`src/rtl/atm_controller_param.sv`:
```
// ATM session controller. It accepts a card, collects an N_DIGITOS BCD PIN,
// counts wrong attempts up to a lockout, and then processes any number of
// deposits and withdrawals per card session. Withdrawals are limited by the
// balance and by a cumulative per-session limit. Idle sessions time out.
// ESTADO_DBG exposes the FSM state, encoded as:
// 0 ESPERA_TARJETA, 1 ESPERA_PIN, 2 VERIFICA, 3 ESPERA_MONTO, 4 PROCESA, 5 BLOQUEADO.
// Strobes: DIGITO_STB and MONTO_STB are one-cycle qualifiers. They are acted on
// only in the state that consumes them. There is no back-pressure, so a strobe
// that arrives in any other state is dropped.
module atm_controller_param #(
    parameter int N_DIGITOS       = 4,
    parameter int MAX_INTENTOS    = 3,
    parameter int ANCHO_MONTO     = 32,
    parameter int ANCHO_BALANCE   = 64,
    parameter int BALANCE_INICIAL = 0,
    parameter int LIMITE_RETIRO   = 1000,
    parameter int TIMEOUT_CICLOS  = 1000
) (
    input  logic                               CLK,
    input  logic                               RESET,
    input  logic                               TARJETA_RECIBIDA,
    input  logic [4*N_DIGITOS-1:0]             PIN,
    input  logic [3:0]                         DIGITO,
    input  logic                               DIGITO_STB,
    input  logic                               TIPO_TRANS,
    input  logic [ANCHO_MONTO-1:0]             MONTO,
    input  logic                               MONTO_STB,
    output logic [ANCHO_BALANCE-1:0]           BALANCE,
    output logic [$clog2(MAX_INTENTOS+1)-1:0]  INTENTOS_RESTANTES,
    output logic                               BALANCE_ACTUALIZADO,
    output logic                               ENTREGAR_DINERO,
    output logic                               FONDOS_INSUFICIENTES,
    output logic                               LIMITE_EXCEDIDO,
    output logic                               PIN_INCORRECTO,
    output logic                               TIEMPO_AGOTADO,
    output logic                               ADVERTENCIA,
    output logic                               BLOQUEO,
    output logic [2:0]                         ESTADO_DBG
);

    localparam int FW = $clog2(MAX_INTENTOS + 1);
    localparam int CW = $clog2(N_DIGITOS + 1);
    localparam int TW = $clog2(TIMEOUT_CICLOS + 1);
    localparam int DW = 4 * N_DIGITOS;
    localparam logic [ANCHO_BALANCE:0]   LIMITE_EXT = (ANCHO_BALANCE + 1)'(LIMITE_RETIRO);
    localparam logic [ANCHO_BALANCE-1:0] BAL_INI    = ANCHO_BALANCE'(BALANCE_INICIAL);

    typedef enum logic [2:0] {
        ESPERA_TARJETA = 3'd0,
        ESPERA_PIN     = 3'd1,
        VERIFICA       = 3'd2,
        ESPERA_MONTO   = 3'd3,
        PROCESA        = 3'd4,
        BLOQUEADO      = 3'd5
    } estado_t;

    estado_t                  state_q, state_d;
    logic [ANCHO_BALANCE-1:0] balance_q, balance_d;
    logic [FW-1:0]            fallos_q, fallos_d;
    logic [DW-1:0]            digitos_q, digitos_d;
    logic [CW-1:0]            cnt_q, cnt_d;
    logic [ANCHO_BALANCE-1:0] retirado_q, retirado_d;
    logic [TW-1:0]            timer_q, timer_d;
    logic [ANCHO_MONTO-1:0]   monto_q, monto_d;
    logic                     tipo_q, tipo_d;
    logic act_q, act_d, ent_q, ent_d, fondos_q, fondos_d, lim_q, lim_d;
    logic pinbad_q, pinbad_d, tiempo_q, tiempo_d;
    logic advert_q, bloqueo_q;
    logic [FW-1:0]            intentos_q;

    // Amounts are compared and summed one bit wider than the balance so that
    // saturation and the session-limit check cannot wrap.
    logic [ANCHO_BALANCE-1:0] monto_ext;
    logic [ANCHO_BALANCE:0]   suma;
    logic [ANCHO_BALANCE:0]   total_ret;

    assign monto_ext = ANCHO_BALANCE'(monto_q);
    assign suma      = {1'b0, balance_q} + {1'b0, monto_ext};
    assign total_ret = {1'b0, retirado_q} + {1'b0, monto_ext};

    // Next-state and pulse decode; card removal outranks strobes, strobes outrank timeout.
    always_comb begin
        state_d    = state_q;
        balance_d  = balance_q;
        fallos_d   = fallos_q;
        digitos_d  = digitos_q;
        cnt_d      = cnt_q;
        retirado_d = retirado_q;
        timer_d    = timer_q;
        monto_d    = monto_q;
        tipo_d     = tipo_q;
        act_d      = 1'b0;
        ent_d      = 1'b0;
        fondos_d   = 1'b0;
        lim_d      = 1'b0;
        pinbad_d   = 1'b0;
        tiempo_d   = 1'b0;
        case (state_q)
            ESPERA_TARJETA: begin
                digitos_d  = '0;
                cnt_d      = '0;
                timer_d    = '0;
                retirado_d = '0;
                if (TARJETA_RECIBIDA) state_d = ESPERA_PIN;
            end
            ESPERA_PIN: begin
                if (!TARJETA_RECIBIDA) begin
                    state_d = ESPERA_TARJETA;
                    timer_d = '0;
                end else if (DIGITO_STB) begin
                    digitos_d = (digitos_q << 4) | DW'(DIGITO);
                    timer_d   = '0;
                    if (cnt_q == CW'(N_DIGITOS - 1)) begin
                        cnt_d   = '0;
                        state_d = VERIFICA;
                    end else begin
                        cnt_d = cnt_q + CW'(1);
                    end
                end else if (timer_q == TW'(TIMEOUT_CICLOS - 1)) begin
                    tiempo_d = 1'b1;
                    timer_d  = '0;
                    state_d  = ESPERA_TARJETA;
                end else begin
                    timer_d = timer_q + TW'(1);
                end
            end
            VERIFICA: begin
                timer_d = '0;
                if (!TARJETA_RECIBIDA) begin
                    state_d = ESPERA_TARJETA;
                end else if (digitos_q == PIN) begin
                    fallos_d = '0;
                    state_d  = ESPERA_MONTO;
                end else begin
                    fallos_d = fallos_q + FW'(1);
                    pinbad_d = 1'b1;
                    if (fallos_q == FW'(MAX_INTENTOS - 1)) begin
                        state_d = BLOQUEADO;
                    end else begin
                        digitos_d = '0;
                        cnt_d     = '0;
                        state_d   = ESPERA_PIN;
                    end
                end
            end
            ESPERA_MONTO: begin
                if (!TARJETA_RECIBIDA) begin
                    state_d = ESPERA_TARJETA;
                    timer_d = '0;
                end else if (MONTO_STB) begin
                    monto_d = MONTO;
                    tipo_d  = TIPO_TRANS;
                    timer_d = '0;
                    state_d = PROCESA;
                end else if (timer_q == TW'(TIMEOUT_CICLOS - 1)) begin
                    tiempo_d = 1'b1;
                    timer_d  = '0;
                    state_d  = ESPERA_TARJETA;
                end else begin
                    timer_d = timer_q + TW'(1);
                end
            end
            PROCESA: begin
                timer_d = '0;
                state_d = TARJETA_RECIBIDA ? ESPERA_MONTO : ESPERA_TARJETA;
                if (!tipo_q) begin
                    balance_d = suma[ANCHO_BALANCE] ? '1 : suma[ANCHO_BALANCE-1:0];
                    act_d     = 1'b1;
                end else if (monto_ext > balance_q) begin
                    fondos_d = 1'b1;
                end else if (total_ret > LIMITE_EXT) begin
                    lim_d = 1'b1;
                end else begin
                    balance_d  = balance_q - monto_ext;
                    retirado_d = total_ret[ANCHO_BALANCE-1:0];
                    act_d      = 1'b1;
                    ent_d      = 1'b1;
                end
            end
            BLOQUEADO: begin
                state_d = BLOQUEADO;
            end
            default: begin
                state_d = ESPERA_TARJETA;
            end
        endcase
    end

    // State, datapath and registered outputs; RESET wins over every state.
    always_ff @(posedge CLK) begin
        if (RESET) begin
            state_q    <= ESPERA_TARJETA;
            balance_q  <= BAL_INI;
            fallos_q   <= '0;
            digitos_q  <= '0;
            cnt_q      <= '0;
            retirado_q <= '0;
            timer_q    <= '0;
            monto_q    <= '0;
            tipo_q     <= 1'b0;
            act_q      <= 1'b0;
            ent_q      <= 1'b0;
            fondos_q   <= 1'b0;
            lim_q      <= 1'b0;
            pinbad_q   <= 1'b0;
            tiempo_q   <= 1'b0;
            advert_q   <= 1'b0;
            bloqueo_q  <= 1'b0;
            intentos_q <= FW'(MAX_INTENTOS);
        end else begin
            state_q    <= state_d;
            balance_q  <= balance_d;
            fallos_q   <= fallos_d;
            digitos_q  <= digitos_d;
            cnt_q      <= cnt_d;
            retirado_q <= retirado_d;
            timer_q    <= timer_d;
            monto_q    <= monto_d;
            tipo_q     <= tipo_d;
            act_q      <= act_d;
            ent_q      <= ent_d;
            fondos_q   <= fondos_d;
            lim_q      <= lim_d;
            pinbad_q   <= pinbad_d;
            tiempo_q   <= tiempo_d;
            advert_q   <= (fallos_d == FW'(MAX_INTENTOS - 1));
            bloqueo_q  <= (state_d == BLOQUEADO);
            intentos_q <= FW'(MAX_INTENTOS) - fallos_d;
        end
    end

    assign BALANCE              = balance_q;
    assign INTENTOS_RESTANTES   = intentos_q;
    assign BALANCE_ACTUALIZADO  = act_q;
    assign ENTREGAR_DINERO      = ent_q;
    assign FONDOS_INSUFICIENTES = fondos_q;
    assign LIMITE_EXCEDIDO      = lim_q;
    assign PIN_INCORRECTO       = pinbad_q;
    assign TIEMPO_AGOTADO       = tiempo_q;
    assign ADVERTENCIA          = advert_q;
    assign BLOQUEO              = bloqueo_q;
    assign ESTADO_DBG           = state_q;

endmodule

```
`config.mk`:
```
export PLATFORM = ihp-sg13g2
export DESIGN_NAME = atm_controller_param
export DESIGN_NICKNAME = d
export VERILOG_FILES = /design/src/rtl/atm_controller_param.sv
export SDC_FILE = /design/constraint.sdc
export NUM_CORES = 1
export LEC_CHECK = 0
export ABC_AREA = 1
export BUFFER_PORTS_ARGS = -buffer_cell sg13g2_buf_2
export CORE_MARGIN = 20
export CORE_UTILIZATION = 55
export DETAILED_ROUTE_END_ITERATION = 12
export PLACE_DENSITY = 0.81
export SETUP_SLACK_MARGIN = 0.2
export SLEW_MARGIN = 20
export SYNTH_ARGS = -nofsm -noshare
export SYNTH_HDL_FRONTEND = slang
export SYNTH_SLANG_ARGS = --single-unit
```
`constraint.sdc`:
```
create_clock -name CLK -period 2.82 [get_ports CLK]
set_input_delay 0.141 -clock CLK [delete_from_list [all_inputs] [get_ports CLK]]
set_output_delay 0.141 -clock CLK [all_outputs]
set_load 0.01 [all_outputs]
```
* After elaboration in Yosys (flattened, before gate mapping) *
Cells that the tools add are included.

operators by class
  add/subtract/negate cells = 7
  magnitude comparators = 2
  reductions and logical operators = 13
  muxes and demuxes = 54
  bitwise gates (word level) = 5
  eq/ne operators = 21

operators by type and width
  kind                                                             count
  two-way mux 64 bit                                               7
  adder 64 x 32 -> 65 bit                                          2
  case mux 64 bit (2 select lines)                                 1
  two-way mux 16 bit                                               5
  greater-than comparator 65 x 10 -> 1 bit, second input constant  1
  greater-than comparator 32 x 64 -> 1 bit                         1
  subtractor 64 x 32 -> 64 bit                                     1
  two-way mux 10 bit                                               5
  two-way mux 3 bit                                                16
  case mux 16 bit (3 select lines)                                 1
  case mux 10 bit (3 select lines)                                 1
  != test 2 bit, second input constant                             10
  case mux 3 bit (6 select lines)                                  1
  equality test 16 bit                                             1
  OR 16 x 4 -> 16 bit                                              1
  two-way mux 1 bit                                                11
  adder 10 x 1 -> 10 bit, second input constant                    1
  equality test 10 bit, second input constant                      1
  equality test 3 x 2 -> 1 bit, second input constant              3
  equality test 3 bit, second input constant                       3
  case mux 3 bit (3 select lines)                                  1
  OR reduction 3 bit                                               3
  two-way mux 2 bit                                                4
  AND reduction 3 bit                                              2
  14 further kinds                                                 19

storage, ports and cells
  input bits = 58
  flip-flop bits (word level) = 205
  logic and storage cells = 120
  output and inout bits = 77

* Depth between registers and ports, before layout *
Gate-level depths: netlist of run 1.

  word-level depth = 6
  depth in mapped cells = 41
  gate-level depth less buffers = 39

* Worst setup path after synthesis of run 1 *
No wires, ideal clock.

  path type = register to register
  start = register monto_q[0]
  end = register balance_q[51] (netlist: BALANCE[51])
  clock period less this slack = 2.978 ns
  arrival = 2.857 ns
  cell stages (with the launch flop) = 38
  setup slack = -0.158 ns
  required time = 2.699 ns
  cells stage by stage = dfrbpq_1 -> buf_16 -> nand2_2 -> o21ai_1 -> nand2_2 -> nand3_1 -> nand3_1 -> nand2_2 -> nand3_1 -> nand2_2 -> nand2_2 -> nand2_2 -> nand2_2 -> nand2_2 -> nand3_1 -> nand2_2 -> nand2_2 -> nand2_2 -> (+2 left out) -> nand2_2 -> nand2_2 -> nand3_1 -> nand2_2 -> buf_8 -> nand3_1 -> buf_4 -> nor3_2 -> nand3_1 -> nand2_1 -> o21ai_1 -> nor2_2 -> nand4_1 -> a21oi_2 -> buf_16 -> buf_16 -> nand2_2 -> a21oi_2

on the way
  longest elaborated chain between the ends = 4
  elaborated cells between the ends (all ways) = 12

RTL lines
  element                                                                                RTL line  text
  start, declared                                                                        64        logic [ANCHO_MONTO-1:0] monto_q, monto_d;
  start signal, assigned                                                                 218       monto_q <= monto_d;
  adder 64 x 32 -> 65 bit / subtractor 64 x 32 -> 64 bit (equally long branches)         79, 174
  greater-than comparator 65 x 10 -> 1 bit / two-way mux 64 bit (equally long branches)  171       end else if (total_ret > LIMITE_EXT) begin
  != test 2 bit (no source line) / two-way mux 64 bit (equally long branches)            n/a
  AND reduction 3 bit (no source line) / two-way mux 64 bit (equally long branches)      n/a
  end signal, assigned                                                                   212       balance_q <= balance_d;
  end, declared                                                                          58        logic [ANCHO_BALANCE-1:0] balance_q, balance_d;

Parallel ways exist; a longest one is shown, timed or not. The select of a mux whose other input is x is not followed.
A chain may end at the register's enable or synchronous reset.

* Worst setup path in the final report of run 1 *
  start = register monto_q[0]
  end = register retirado_q[8]

on the way
  longest elaborated chain between the ends = 5
  elaborated cells between the ends (all ways) = 10

RTL lines
  element                                                                          RTL line  text
  parallel branches: the longest is 5 deep, another holds adder 64 x 32 -> 65 bit  n/a
  end signal, assigned                                                             216       retirado_q <= retirado_d;
  end, declared                                                                    62        logic [ANCHO_BALANCE-1:0] retirado_q, retirado_d;

Parallel ways; which one is timed is not known. The select of a mux whose other input is x is not followed.

==> results by group, run 1 <==
Global routing
  • Total gr overflow: 0
  • Pin count of the biggest net entering global routing: 9
  • First-pass GRT wire length: 104.8 mm
  • Initial antenna violation count: 0
  • GRT Overall Usage: about 11%
  • Vias in the first global route: around 16000

Clock tree
  • Clk root buf: buf_8
  • Clock Tree Buf Depth: 3
  • Clk slew on worst S/H paths: ~30 ps
  • CTS buffer count: 31
  • Worst skew pair latency: 310 ps
  • TritonCTS Sinks: approximately 200
  • H-tree depth: 2
  • TritonCTS clock tree: built

Placement
  • Final Wtd Congestion: 0.5390
  • Port bufs: approximately 130
  • HPWL Detailed: 52.41 mm

Routing
  • Starting DRT DRC Count: 1218
  • Routed Antenna Nets: 0
  • Drt wl/cell: 22.51 microns
  • Metal3 routed WL: around 27 mm
  • Via density: about 5.8
  • Metal2 Wirelength: 35.61 mm
  • WL Metal4: a little under 5 mm
  • Wirelength, routed: roughly 67 mm
  • TritonRoute pass-1 iters: 7
  • # DRC: 0
  • DR vias: between 15000 and 20000

Cells and area
  • ANT cells: 0
  • Area growth, synth to finish: 21.90%
  • Final #Nets: around 3000
  • Share of layout cells above drive strength 1: 21.72%
  • Final core utilization: between 60 and 70%

Setup path
  • CP max FO: 8
  • Worst Path Class, Setup: reg -> reg
  • Critical path startpoint category: flip-flop
  • Critical path's slowest cell: dfrbpq_2
  • CP peak stage delay: ~200 ps
  • FF-to-FF path depth: between 40 and 50
  • Worst R2R End: retirado_q[8]$_SDFFE_PP0P_
  • CP Capture Type: flip-flop
  • R2r startpoint: monto_q[0]$_SDFFE_PP0P_
  • Reg2reg setup slack: -500 ps
  • CP most frequent cell: nand2_2
  • Crit path DAT: around 3500 ps
  • Data required, critical path: approximately 3000 ps

Synthesis
  • Most frequent cells after synthesis: 317 x nand2_1, 311 x nor2_1, 291 x inv_1
  • Netlist cell types: 40
  • Top-count cell post-synth: nand2_1
  • Ys flop type: dfrbpq_1
  • Leading area contributor after synthesis: dfrbpq_1
  • Top cells by area, synth: dfrbpq_1 33%, nand2_1 7.6%, nor2_1 7.4%
  • Register bit count reported by yosys: between 200 and 250
  • Syn Area/Cell: ~13 sq um
  • Mapped cell area: slightly above 0.03 sq mm
  • Cells after Synth: 2365
  • Top cell type's share of synthesized area: about a third
  • Sequential share of the synthesized area: approximately 33%
  • Syn. warnings: 1

Min path
  • Endpoint, Worst Hold: digitos_q[3]$_SDFFE_PP0P_
  • Worst hold-check path type: in -> reg
  • Hold Crit Start: DIGITO[3]
  • Worst Hold Depth: 3

Pwr
  • Power per unit of standard cell area: about 180 mW/mm^2
  • Peak VDD IR: between 0.004 and 0.005 V
  • Leak Pwr: ~1300 nW
  • Tot Pwr: about 0.0067 W

Die
  • Die H: ~270 microns
  • Ports: 135
  • Cell row count: between 60 and 70
  • # Taps: 0
  • Die area: 0.07552 sq mm
  • Starting Density: ~56%
  • Width of the chip: about 270 microns
  • Core area: between 0.05 and 0.06 sq mm

Status
  • Violated checks: setup timing
  • Outcome: complete, but fails checks

Timing
  • Slew @ Worst Pin: ~420 ps
  • Pins Over Slew Limit: 0
  • Final WS setup: -504.7 ps
  • Max-fanout violation count: 0
  • Max Clk Rate: roughly 300 MHz
  • Setup Skew: roughly 11 ps
  • Tmin final: approximately 3300 ps
  • Hold Fails Final Rpt: 0
  • Setup_tns: -53250 ps
  • RSZ-0062 raised after global routing: yes
  • Rel. slew slack: 83.18%
  • Tcrit/Tclk final: 117.9%
  • Final setup violation count: 131

Run
  • Max-capacitance violation count: 0
## critical path, delay by kind of cell (launching register included)
kind | cells | cell delay [ps]
AO/OA/AOI/OAI | 2 | 190
XOR/XNOR | 1 | 100
buffers and inverters | 6 | 590
flip-flops | 1 | 200
AND/OR/NAND/NOR | 32 | 2100
## area by class of cell
class                           instances  area [sq um]
Timing Repair Buffer                  532          5639
Clock buffer                           34          1412
Inverter                              308          1755
Multi-Input combinational cell       1695         16620
Sequential cell                       205         10050
Fill cell                            2580         17040
Tie cell                              205          1488
## stage by stage
step	setup slack (ps)	area [sq um]	instances	hold WS [ps]
floorplan	-110.2	32440	2569	257.6
global placement	-362.7	33940	2882	267.3
detailed placement	-474.1	33940	2882	268.4
CTS	-326.8	36380	2957	8.079
global route	-719.7	36970	2979	7.740
finish	-504.7	36970	2979	35.19
## routing by layer
| layer | track usage [%] | vias up | part of all wire, % |
|---|---|---|---|
| Metal4 | 0.2323 | 4 | 7.2 |
| Metal1 | - | 8678 | - |
| Metal5 | 0 | - | 0.028 |
| Metal2 | 30.08 | 7654 | 53 |
| Metal3 | 16.16 | 835 | 40 |
## logic make-up (layout without fill, tap and decap cells)
group	count (synthesis)	in the layout	share of synthesized area, %
other	1	205	0.02393
buffers and inverters	464	874	14.23
flip-flops	205	205	33.12
AO/OA/AOI/OAI	398	398	13.26
XOR/XNOR	136	136	6.510
AND/OR/NAND/NOR	1161	1161	32.86
## power breakdown
part	total (W)	switching, W	internal [W]
combinational	0.000240	0.000142	0.0000978
clock	0.00248	0.000889	0.00159
sequential	0.00394	0.00000355	0.00394
total	0.00666	0.00103	0.00563
## state kept, by name, summed over array words and instances, names as in the netlist, 2 cells and up
name,flops
retirado_q,64
monto_q,32
INTENTOS_RESTANTES,2
fallos_q,2
timer_q,10
BALANCE,64
ESTADO_DBG,3
cnt_q,3
digitos_q,16
## worst max-delay path by stage
stage	startpoint	to	slack, ps	cells past startpoint
after floorplan	monto_q[0]$_SDFFE_PP0P_	BALANCE[51]$_SDFFE_PP0P_	-110	37
after global placement	BALANCE[0]$_SDFFE_PP0P_	BALANCE[0]$_SDFFE_PP0P_	-360	39
after detailed placement	monto_q[0]$_SDFFE_PP0P_	retirado_q[0]$_SDFFE_PP0P_	-470	39
after CTS	monto_q[0]$_SDFFE_PP0P_	retirado_q[0]$_SDFFE_PP0P_	-330	39
after global routing	monto_q[0]$_SDFFE_PP0P_	retirado_q[9]$_SDFFE_PP0P_	-720	41
final	monto_q[0]$_SDFFE_PP0P_	retirado_q[8]$_SDFFE_PP0P_	-500	41
## repair_timing
| item | in CTS | in global routing |
|---|---|---|
| setup buffers | 39 | 22 |
| resized for setup | 80 | 61 |
| hold endpoints to repair | 2 | 0 |
| pin swaps | 41 | 27 |
| hold buffers | 2 | 0 |
| setup endpoints to repair | 131 | 132 |
## cells in the final DEF (no fill, tap or decap), drive strengths merged, types with 4 or more instances in the layout
cell type / instances
a21o: 6
a21oi: 232
a221oi: 4
a22oi: 47
and2: 18
buf: 564
dfrbpq: 205
inv: 308
nand2: 454
nand2b: 62
nand3: 79
nand3b: 6
nand4: 11
nor2: 323
nor2b: 53
nor3: 128
nor4: 24
o21ai: 109
tiehi: 205
xnor2: 101
xor2: 35
(Power assumes the default switching activity.)
==> run 2, diff against run 1 <==
--- a/config.mk
+++ b/config.mk
@@ -11,7 +11,6 @@
 export CORE_UTILIZATION = 55
 export DETAILED_ROUTE_END_ITERATION = 12
 export PLACE_DENSITY = 0.81
-export SETUP_SLACK_MARGIN = 0.2
 export SLEW_MARGIN = 20
 export SYNTH_ARGS = -nofsm -noshare
 export SYNTH_HDL_FRONTEND = slang
==> results by group, run 2 (synthesized netlist as in run 1, its figures left out) <==
Status
  • Outcome: complete, but fails checks (unchanged)
  • Violated checks: setup timing (unchanged)

Setup path
  • CP max FO: 8 (unchanged)
  • Top cell family by delay on the critical path: simple AND/OR/NAND/NOR gates (unchanged)
  • CP bufs+invs: 4 (was 6)
  • Crit path DAT: 3500 ps (about the same)
  • Critical path's slowest cell: dfrbpq_2 (unchanged)
  • CP peak stage delay: 200 ps (about the same)
  • Worst Path Class, Setup: reg -> reg (unchanged)
  • Data required, critical path: 3000 ps (about the same)
  • CP most frequent cell: nand2_2 (unchanged)
  • CP Capture Type: flip-flop (unchanged)
  • Critical path startpoint category: flip-flop (unchanged)

Cells and area
  • Most frequent cells in the layout: 303 x nor2_1, 290 x inv_1, 288 x nand2_1 (was 300 x buf_1, 294 x nor2_1, 290 x inv_1)
  • Area growth, synth to finish: 19.33% (was 21.90%)
  • ANT cells: 0 (unchanged)
  • Final core utilization: 67.00% (was 68.45%)
  • Most common cell after layout, fill and taps aside: nor2_1 (was buf_1)
  • Final Cell Area: 0.03619 sq mm (was 0.03697 sq mm)
  • Final #Nets: 2976 (was 3036)
  • Share of layout cells above drive strength 1: 20.93% (was 21.72%)
  • Fillers: 2714 (was 2580)

Clock tree
  • TritonCTS clock tree: built (unchanged)
  • Worst skew pair latency: 320 ps (was 310 ps)
  • Clk slew on worst S/H paths: 30 ps (about the same)
  • Clock Tree Buf Depth: 3 (unchanged)
  • CTS buffer count: 31 (unchanged)
  • TritonCTS Sinks: 205 (unchanged)
  • Clk root buf: buf_8 (unchanged)
  • H-tree depth: 2 (unchanged)

Run
  • Max-capacitance violation count: 0 (unchanged)

Global routing
  • GRT Overall Usage: 10.77% (was 11.24%)
  • Vias in the first global route: 15836 (was 16224)
  • Pin count of the biggest net entering global routing: 9 (unchanged)
  • First-pass GRT wire length: 100.2 mm (was 104.8 mm)
  • Total gr overflow: 0 (unchanged)
  • Initial antenna violation count: 0 (unchanged)

Pwr
  • Tot Pwr: 0.006637 W (was 0.006663 W)
  • Peak VDD IR: 0.004330 V (was 0.004319 V)
  • Power per unit of standard cell area: 183.4 mW/mm^2 (was 180.2 mW/mm^2)
  • Leak Pwr: 1341 nW (was 1321 nW)

Die
  • Core area: 0.05401 sq mm (unchanged)
  • Die area: 0.07552 sq mm (unchanged)
  • # Taps: 0 (unchanged)
  • Ports: 135 (unchanged)
  • Width of the chip: 274.8 microns (unchanged)
  • Starting Density: 56.15% (unchanged)
  • Die H: 274.8 microns (unchanged)
  • Cell row count: 61 (unchanged)

Timing
  • RSZ-0062 raised after global routing: yes (unchanged)
  • Max Clk Rate: 301.0 MHz (was 300.8 MHz)
  • Pins Over Slew Limit: 0 (unchanged)
  • Tcrit/Tclk final: 117.8% (was 117.9%)
  • Slew @ Worst Pin: 433.5 ps (was 421.8 ps)
  • Final setup violation count: 130 (was 131)
  • Rel. slew slack: 82.71% (was 83.18%)
  • Setup Skew: 19.16 ps (was 11.40 ps)
  • Max-fanout violation count: 0 (unchanged)
  • Tmin final: 3322 ps (was 3325 ps)
  • Final WS setup: -502.3 ps (was -504.7 ps)
  • Hold Fails Final Rpt: 0 (unchanged)

Routing
  • Starting DRT DRC Count: 1024 (was 1218)
  • # DRC: 0 (unchanged)
  • DR vias: 16612 (was 17171)
  • Drt wl/cell: 22.06 microns (was 22.51 microns)
  • Via density: 5.691 (was 5.764)
  • Routed Antenna Nets: 0 (unchanged)
  • TritonRoute pass-1 iters: 5 (was 7)
  • Wirelength, routed: 64.38 mm (was 67.06 mm)

Min path
  • Worst hold-check path type: in -> reg (unchanged)

Placement
  • HPWL Detailed: 50.28 mm (was 52.41 mm)
  • Port bufs: 134 (unchanged)
  • Placed cell areas: 0.03325 sq mm (was 0.03394 sq mm)
  • Final Wtd Congestion: 0.5410 (was 0.5390)
-- run 2: cell count changes in the layout (fill, tap and decap cells not counted), sizes merged --
| cell | change |
|---|---|
| buf | -59 |
| dlygate4sd3 | -1 |
-- run 2: worst reg2reg max path, delay by kind of cell, from the launching register on --
kind / cells / stage delay [ps]
buffers and inverters: 4 / 480
and+or+nand+nor: 28 / 2120
DFF: 1 / 200
AOI/OAI and AO/OA: 4 / 400
-- run 2: repair_timing --
| action | in CTS | in global routing |
|---|---|---|
| resized for setup | 90 | 70 |
| setup buffers | 27 | 23 |
| hold buffers | 1 | 0 |
| endpoints found under the setup margin | 130 | 132 |
| pin swaps | 16 | 17 |
| endpoints found under the hold margin | 1 | 0 |
-- run 2: power by group --
part / total (W) / switching, W / internal [W]
logic: 0.000227 / 0.000139 / 0.0000873
clock network: 0.00247 / 0.000877 / 0.00159
registers: 0.00394 / 0.00000344 / 0.00394
-- run 2: final cells by class --
cell class              instances  area, sq um  share of cell area [%]
multi-input cells            1695        16570                   45.80
flip-flops and latches        205        10050                   27.77
repair buffers                472         4910                   13.57
inverters                     308         1755                   4.848
tie cells                     205         1488                   4.111
clock buffers                  34         1412                   3.901
-- run 2: path summary, 6_finish.rpt --
path / slack, ps / cells past startpoint / startpoint / endpoint
worst min-delay path: 40 / 3 / DIGITO[0] / digitos_q[0]$_SDFFE_PP0P_
worst max-delay path: -500 / 36 / monto_q[1]$_SDFFE_PP0P_ / BALANCE[1]$_SDFFE_PP0P_
worst max register to register: -500 / 36 / monto_q[1]$_SDFFE_PP0P_ / BALANCE[1]$_SDFFE_PP0P_
worst min register to register: 280 / 1 / cnt_q[2]$_SDFFE_PP0P_ / cnt_q[2]$_SDFFE_PP0P_
-- run 2: per-layer routing --
layer	vias to the layer above	part of all wire [%]	global-route usage [%]	wire [microns]
Metal2	7363	53	27.65	34070
Metal1	8552	-	-	-
Metal4	5	6.6	0.7592	4238
Metal3	692	40	15.98	26060
Metal5	-	0.016	0	10
-- run 2: metrics by stage --
step,hold slack (ps),instances,setup TNS [ps],setup slack [ps]
4_1_cts,0.6148,2908,-40250,-355.6
6_report,38.36,2919,-55550,-502.3
2_1_floorplan,257.6,2569,-6040,-110.2
5_1_grt,7.423,2919,-94330,-792.1
3_3_place_gp,267.7,2847,-33020,-304.7
3_5_place_dp,274.4,2847,-46430,-400.3
==> run 3, diff against run 2 <==
--- a/config.mk
+++ b/config.mk
@@ -8,9 +8,9 @@
 export ABC_AREA = 1
 export BUFFER_PORTS_ARGS = -buffer_cell sg13g2_buf_2
 export CORE_MARGIN = 20
-export CORE_UTILIZATION = 55
+export CORE_UTILIZATION = 45
 export DETAILED_ROUTE_END_ITERATION = 12
-export PLACE_DENSITY = 0.81
+export PLACE_DENSITY = 0.68
 export SLEW_MARGIN = 20
 export SYNTH_ARGS = -nofsm -noshare
 export SYNTH_HDL_FRONTEND = slang
==> results by group, run 3 (synthesized netlist as in run 1, its figures left out) <==
Pwr
  • Part of the power in combinational logic: 2.9% (was 3.4%)
  • Psw: 0.001021 W (was 0.001019 W)
  • Peak VDD IR: 0.005833 V (was 0.004330 V)
  • Power per unit of standard cell area: 186.5 mW/mm^2 (was 183.4 mW/mm^2)
  • Pint: 0.005598 W (was 0.005617 W)
  • Tot Pwr: 0.006621 W (was 0.006637 W)
  • Leak Pwr: 2046 nW (was 1341 nW)
  • Clk pwr share: 37.5% (was 37.2%)
  • Sequential Power Share: 59.6% (was 59.4%)
  • Sw frac: 15.42% (was 15.36%)

Timing
  • Final setup violation count: 130 (unchanged)
  • Final WS setup: -381.1 ps (was -502.3 ps)
  • Tmin final: 3201 ps (was 3322 ps)
  • Hold Slack: 29.75 ps (was 38.36 ps)
  • Setup Skew: 12.02 ps (was 19.16 ps)
  • Rel. slew slack: 84.04% (was 82.71%)
  • Max Clk Rate: 312.4 MHz (was 301.0 MHz)
  • Max-fanout violation count: 0 (unchanged)
  • RSZ-0062 raised after global routing: yes (unchanged)
  • Tcrit/Tclk final: 113.5% (was 117.8%)
  • Pins Over Slew Limit: 0 (unchanged)
  • Slew @ Worst Pin: 400.3 ps (was 433.5 ps)
  • Hold Fails Final Rpt: 0 (unchanged)

Clock tree
  • TritonCTS clock tree: built (unchanged)
  • H-tree depth: 2 (unchanged)
  • TritonCTS Sinks: 205 (unchanged)
  • CTS buffer count: 31 (unchanged)
  • Clock Tree Buf Depth: 3 (unchanged)
  • Clk root buf: buf_8 (unchanged)
  • Clk slew on worst S/H paths: 30 ps (about the same)
  • Worst skew pair latency: 320 ps (about the same)

Min path
  • Worst hold-check path type: in -> reg (unchanged)
  • Endpoint, Worst Hold: digitos_q[0]$_SDFFE_PP0P_ (unchanged)
  • Hold Crit Start: DIGITO[0] (unchanged)
  • Worst Hold Depth: 3 (unchanged)

Status
  • Violated checks: setup timing (unchanged)
  • Outcome: complete, but fails checks (unchanged)

Global routing
  • Total gr overflow: 0 (unchanged)
  • First-pass GRT wire length: 99.20 mm (was 100.2 mm)
  • Busiest grt layer: Metal2 (unchanged)
  • GR Layer Usage Metal2: 22.63% (was 27.65%)
  • Initial antenna violation count: 0 (unchanged)
  • Pin count of the biggest net entering global routing: 9 (unchanged)
  • Metal3 GRT Util: 14.27% (was 15.98%)
  • GRT Overall Usage: 9.021% (was 10.77%)
  • Metal4 Use GR: 0.04307% (was 0.7592%)
  • Vias in the first global route: 15805 (was 15836)

Placement
  • Port bufs: 134 (unchanged)
  • Cells after DPL: 2843 (was 2847)
  • HPWL Detailed: 51.36 mm (was 50.28 mm)
  • Final Wtd Congestion: 0.5002 (was 0.5410)

Die
  • Cell row count: 67 (was 61)
  • Core area: 0.06565 sq mm (was 0.05401 sq mm)
  • Ports: 135 (unchanged)
  • Die H: 299.6 microns (was 274.8 microns)
  • Width of the chip: 299.6 microns (was 274.8 microns)
  • # Taps: 0 (unchanged)
  • Starting Density: 46.20% (was 56.15%)
  • Die area: 0.08976 sq mm (was 0.07552 sq mm)

Cells and area
  • Final core utilization: 54.09% (was 67.00%)
  • Final #Nets: 2964 (was 2976)
  • Share of layout cells above drive strength 1: 19.02% (was 20.93%)
  • Area growth, synth to finish: 17.08% (was 19.33%)
  • Most frequent cells in the layout: 294 x nor2_1, 290 x inv_1, 289 x nand2_1 (was 303 x nor2_1, 290 x inv_1, 288 x nand2_1)
  • Finished Layout Cells: 2907 (was 2919)
  • Most common cell after layout, fill and taps aside: nor2_1 (unchanged)
  • ANT cells: 0 (unchanged)

Setup path
  • CP peak stage delay: 190 ps (was 200 ps)
  • CP max FO: 8 (unchanged)
  • Worst Path Class, Setup: reg -> reg (unchanged)
  • Top cell family by delay on the critical path: simple AND/OR/NAND/NOR gates (unchanged)
  • R2r startpoint: monto_q[1]$_SDFFE_PP0P_ (unchanged)
  • Critical path startpoint category: flip-flop (unchanged)
  • Crit path DAT: 3380 ps (was 3500 ps)
  • CP Capture Type: flip-flop (unchanged)
  • Data required, critical path: 3000 ps (about the same)
  • FF-to-FF path depth: 37 (was 36)
  • Critical path's slowest cell: dfrbpq_2 (unchanged)
  • Reg2reg setup slack: -380 ps (was -500 ps)
  • CP most frequent cell: nand2_2 (unchanged)
  • CP bufs+invs: 4 (unchanged)
  • Worst R2R End: BALANCE[6]$_SDFFE_PP0P_ (was BALANCE[1]$_SDFFE_PP0P_)
  • Crit path depth: 37 (was 36)

Routing
  • TritonRoute pass-1 iters: 5 (unchanged)
  • Drt wl/cell: 21.77 microns (was 22.06 microns)
  • Wirelength, routed: 63.27 mm (was 64.38 mm)
  • Metal2 Wirelength: 33.37 mm (was 34.07 mm)
  • DR vias: 16053 (was 16612)
  • WL Metal4: 2.352 mm (was 4.238 mm)
  • Starting DRT DRC Count: 978 (was 1024)
  • Via density: 5.522 (was 5.691)
  • Metal3 routed WL: 27.53 mm (was 26.06 mm)
  • # DRC: 0 (unchanged)
  • Routed Antenna Nets: 0 (unchanged)

Run
  • Max-capacitance violation count: 0 (unchanged)
run 3: worst max path at each step:
| stage | to | slack (ps) | from |
|---|---|---|---|
| after floorplan | BALANCE[51]$_SDFFE_PP0P_ | -110 | monto_q[0]$_SDFFE_PP0P_ |
| final | BALANCE[6]$_SDFFE_PP0P_ | -380 | monto_q[1]$_SDFFE_PP0P_ |
| after global placement | BALANCE[37]$_SDFFE_PP0P_ | -320 | monto_q[1]$_SDFFE_PP0P_ |
| after CTS | BALANCE[38]$_SDFFE_PP0P_ | -330 | retirado_q[0]$_SDFFE_PP0P_ |
| after global routing | BALANCE[4]$_SDFFE_PP0P_ | -640 | retirado_q[0]$_SDFFE_PP0P_ |
| after detailed placement | BALANCE[37]$_SDFFE_PP0P_ | -430 | monto_q[1]$_SDFFE_PP0P_ |
run 3: metrics by stage:
step | instance area, sq um | setup TNS (ps) | worst slack, ps
2_1_floorplan | 31880 | -6040 | -110.2
3_3_place_gp | 33310 | -33570 | -319.1
3_5_place_dp | 33310 | -45750 | -433.1
4_1_cts | 35150 | -36010 | -333.9
5_1_grt | 35510 | -76340 | -636.6
6_report | 35510 | -41040 | -381.1
run 3: power groups by stage:
stage                     clock, W  combinational (W)  sequential, W
after floorplan                  0           0.000111        0.00398
after global placement           0           0.000183        0.00398
after detailed placement         0           0.000184        0.00398
after CTS                  0.00252           0.000189        0.00394
after global routing       0.00263           0.000217        0.00394
final                      0.00248           0.000195        0.00394
run 3: final cells by class:
type / count / area (sq um)
flip-flops and latches: 205 / 10050
clock buffers: 34 / 1412
fillers: 3901 / 30140
tie cells: 205 / 1488
multi-input cells: 1695 / 16210
repair buffers: 460 / 4590
inverters: 308 / 1755
run 3: repair_timing:
item                                    in CTS  in global routing
resized for setup                           39                 42
setup buffers                               10                 18
hold endpoints to repair                     2                  0
endpoints found under the setup margin     131                132
hold buffers                                 2                  0
pin swaps                                   11                 25
cloned                                       0                  0
run 3: worst reg2reg max path: cells and delay by family, from the launching register on:
kind                   cells  stage delay, ps
AO/OA/AOI/OAI              3             310
XOR/XNOR                   1             120
buffers and inverters      4             460
flip-flops                 1             190
AND/OR/NAND/NOR           29            2000
run 3: per-layer routing:
metal   part of all wire [%]  vias up
Metal3                    44      462
Metal1                     -     8529
Metal5                 0.030        -
Metal2                    53     7056
Metal4                   3.7        6
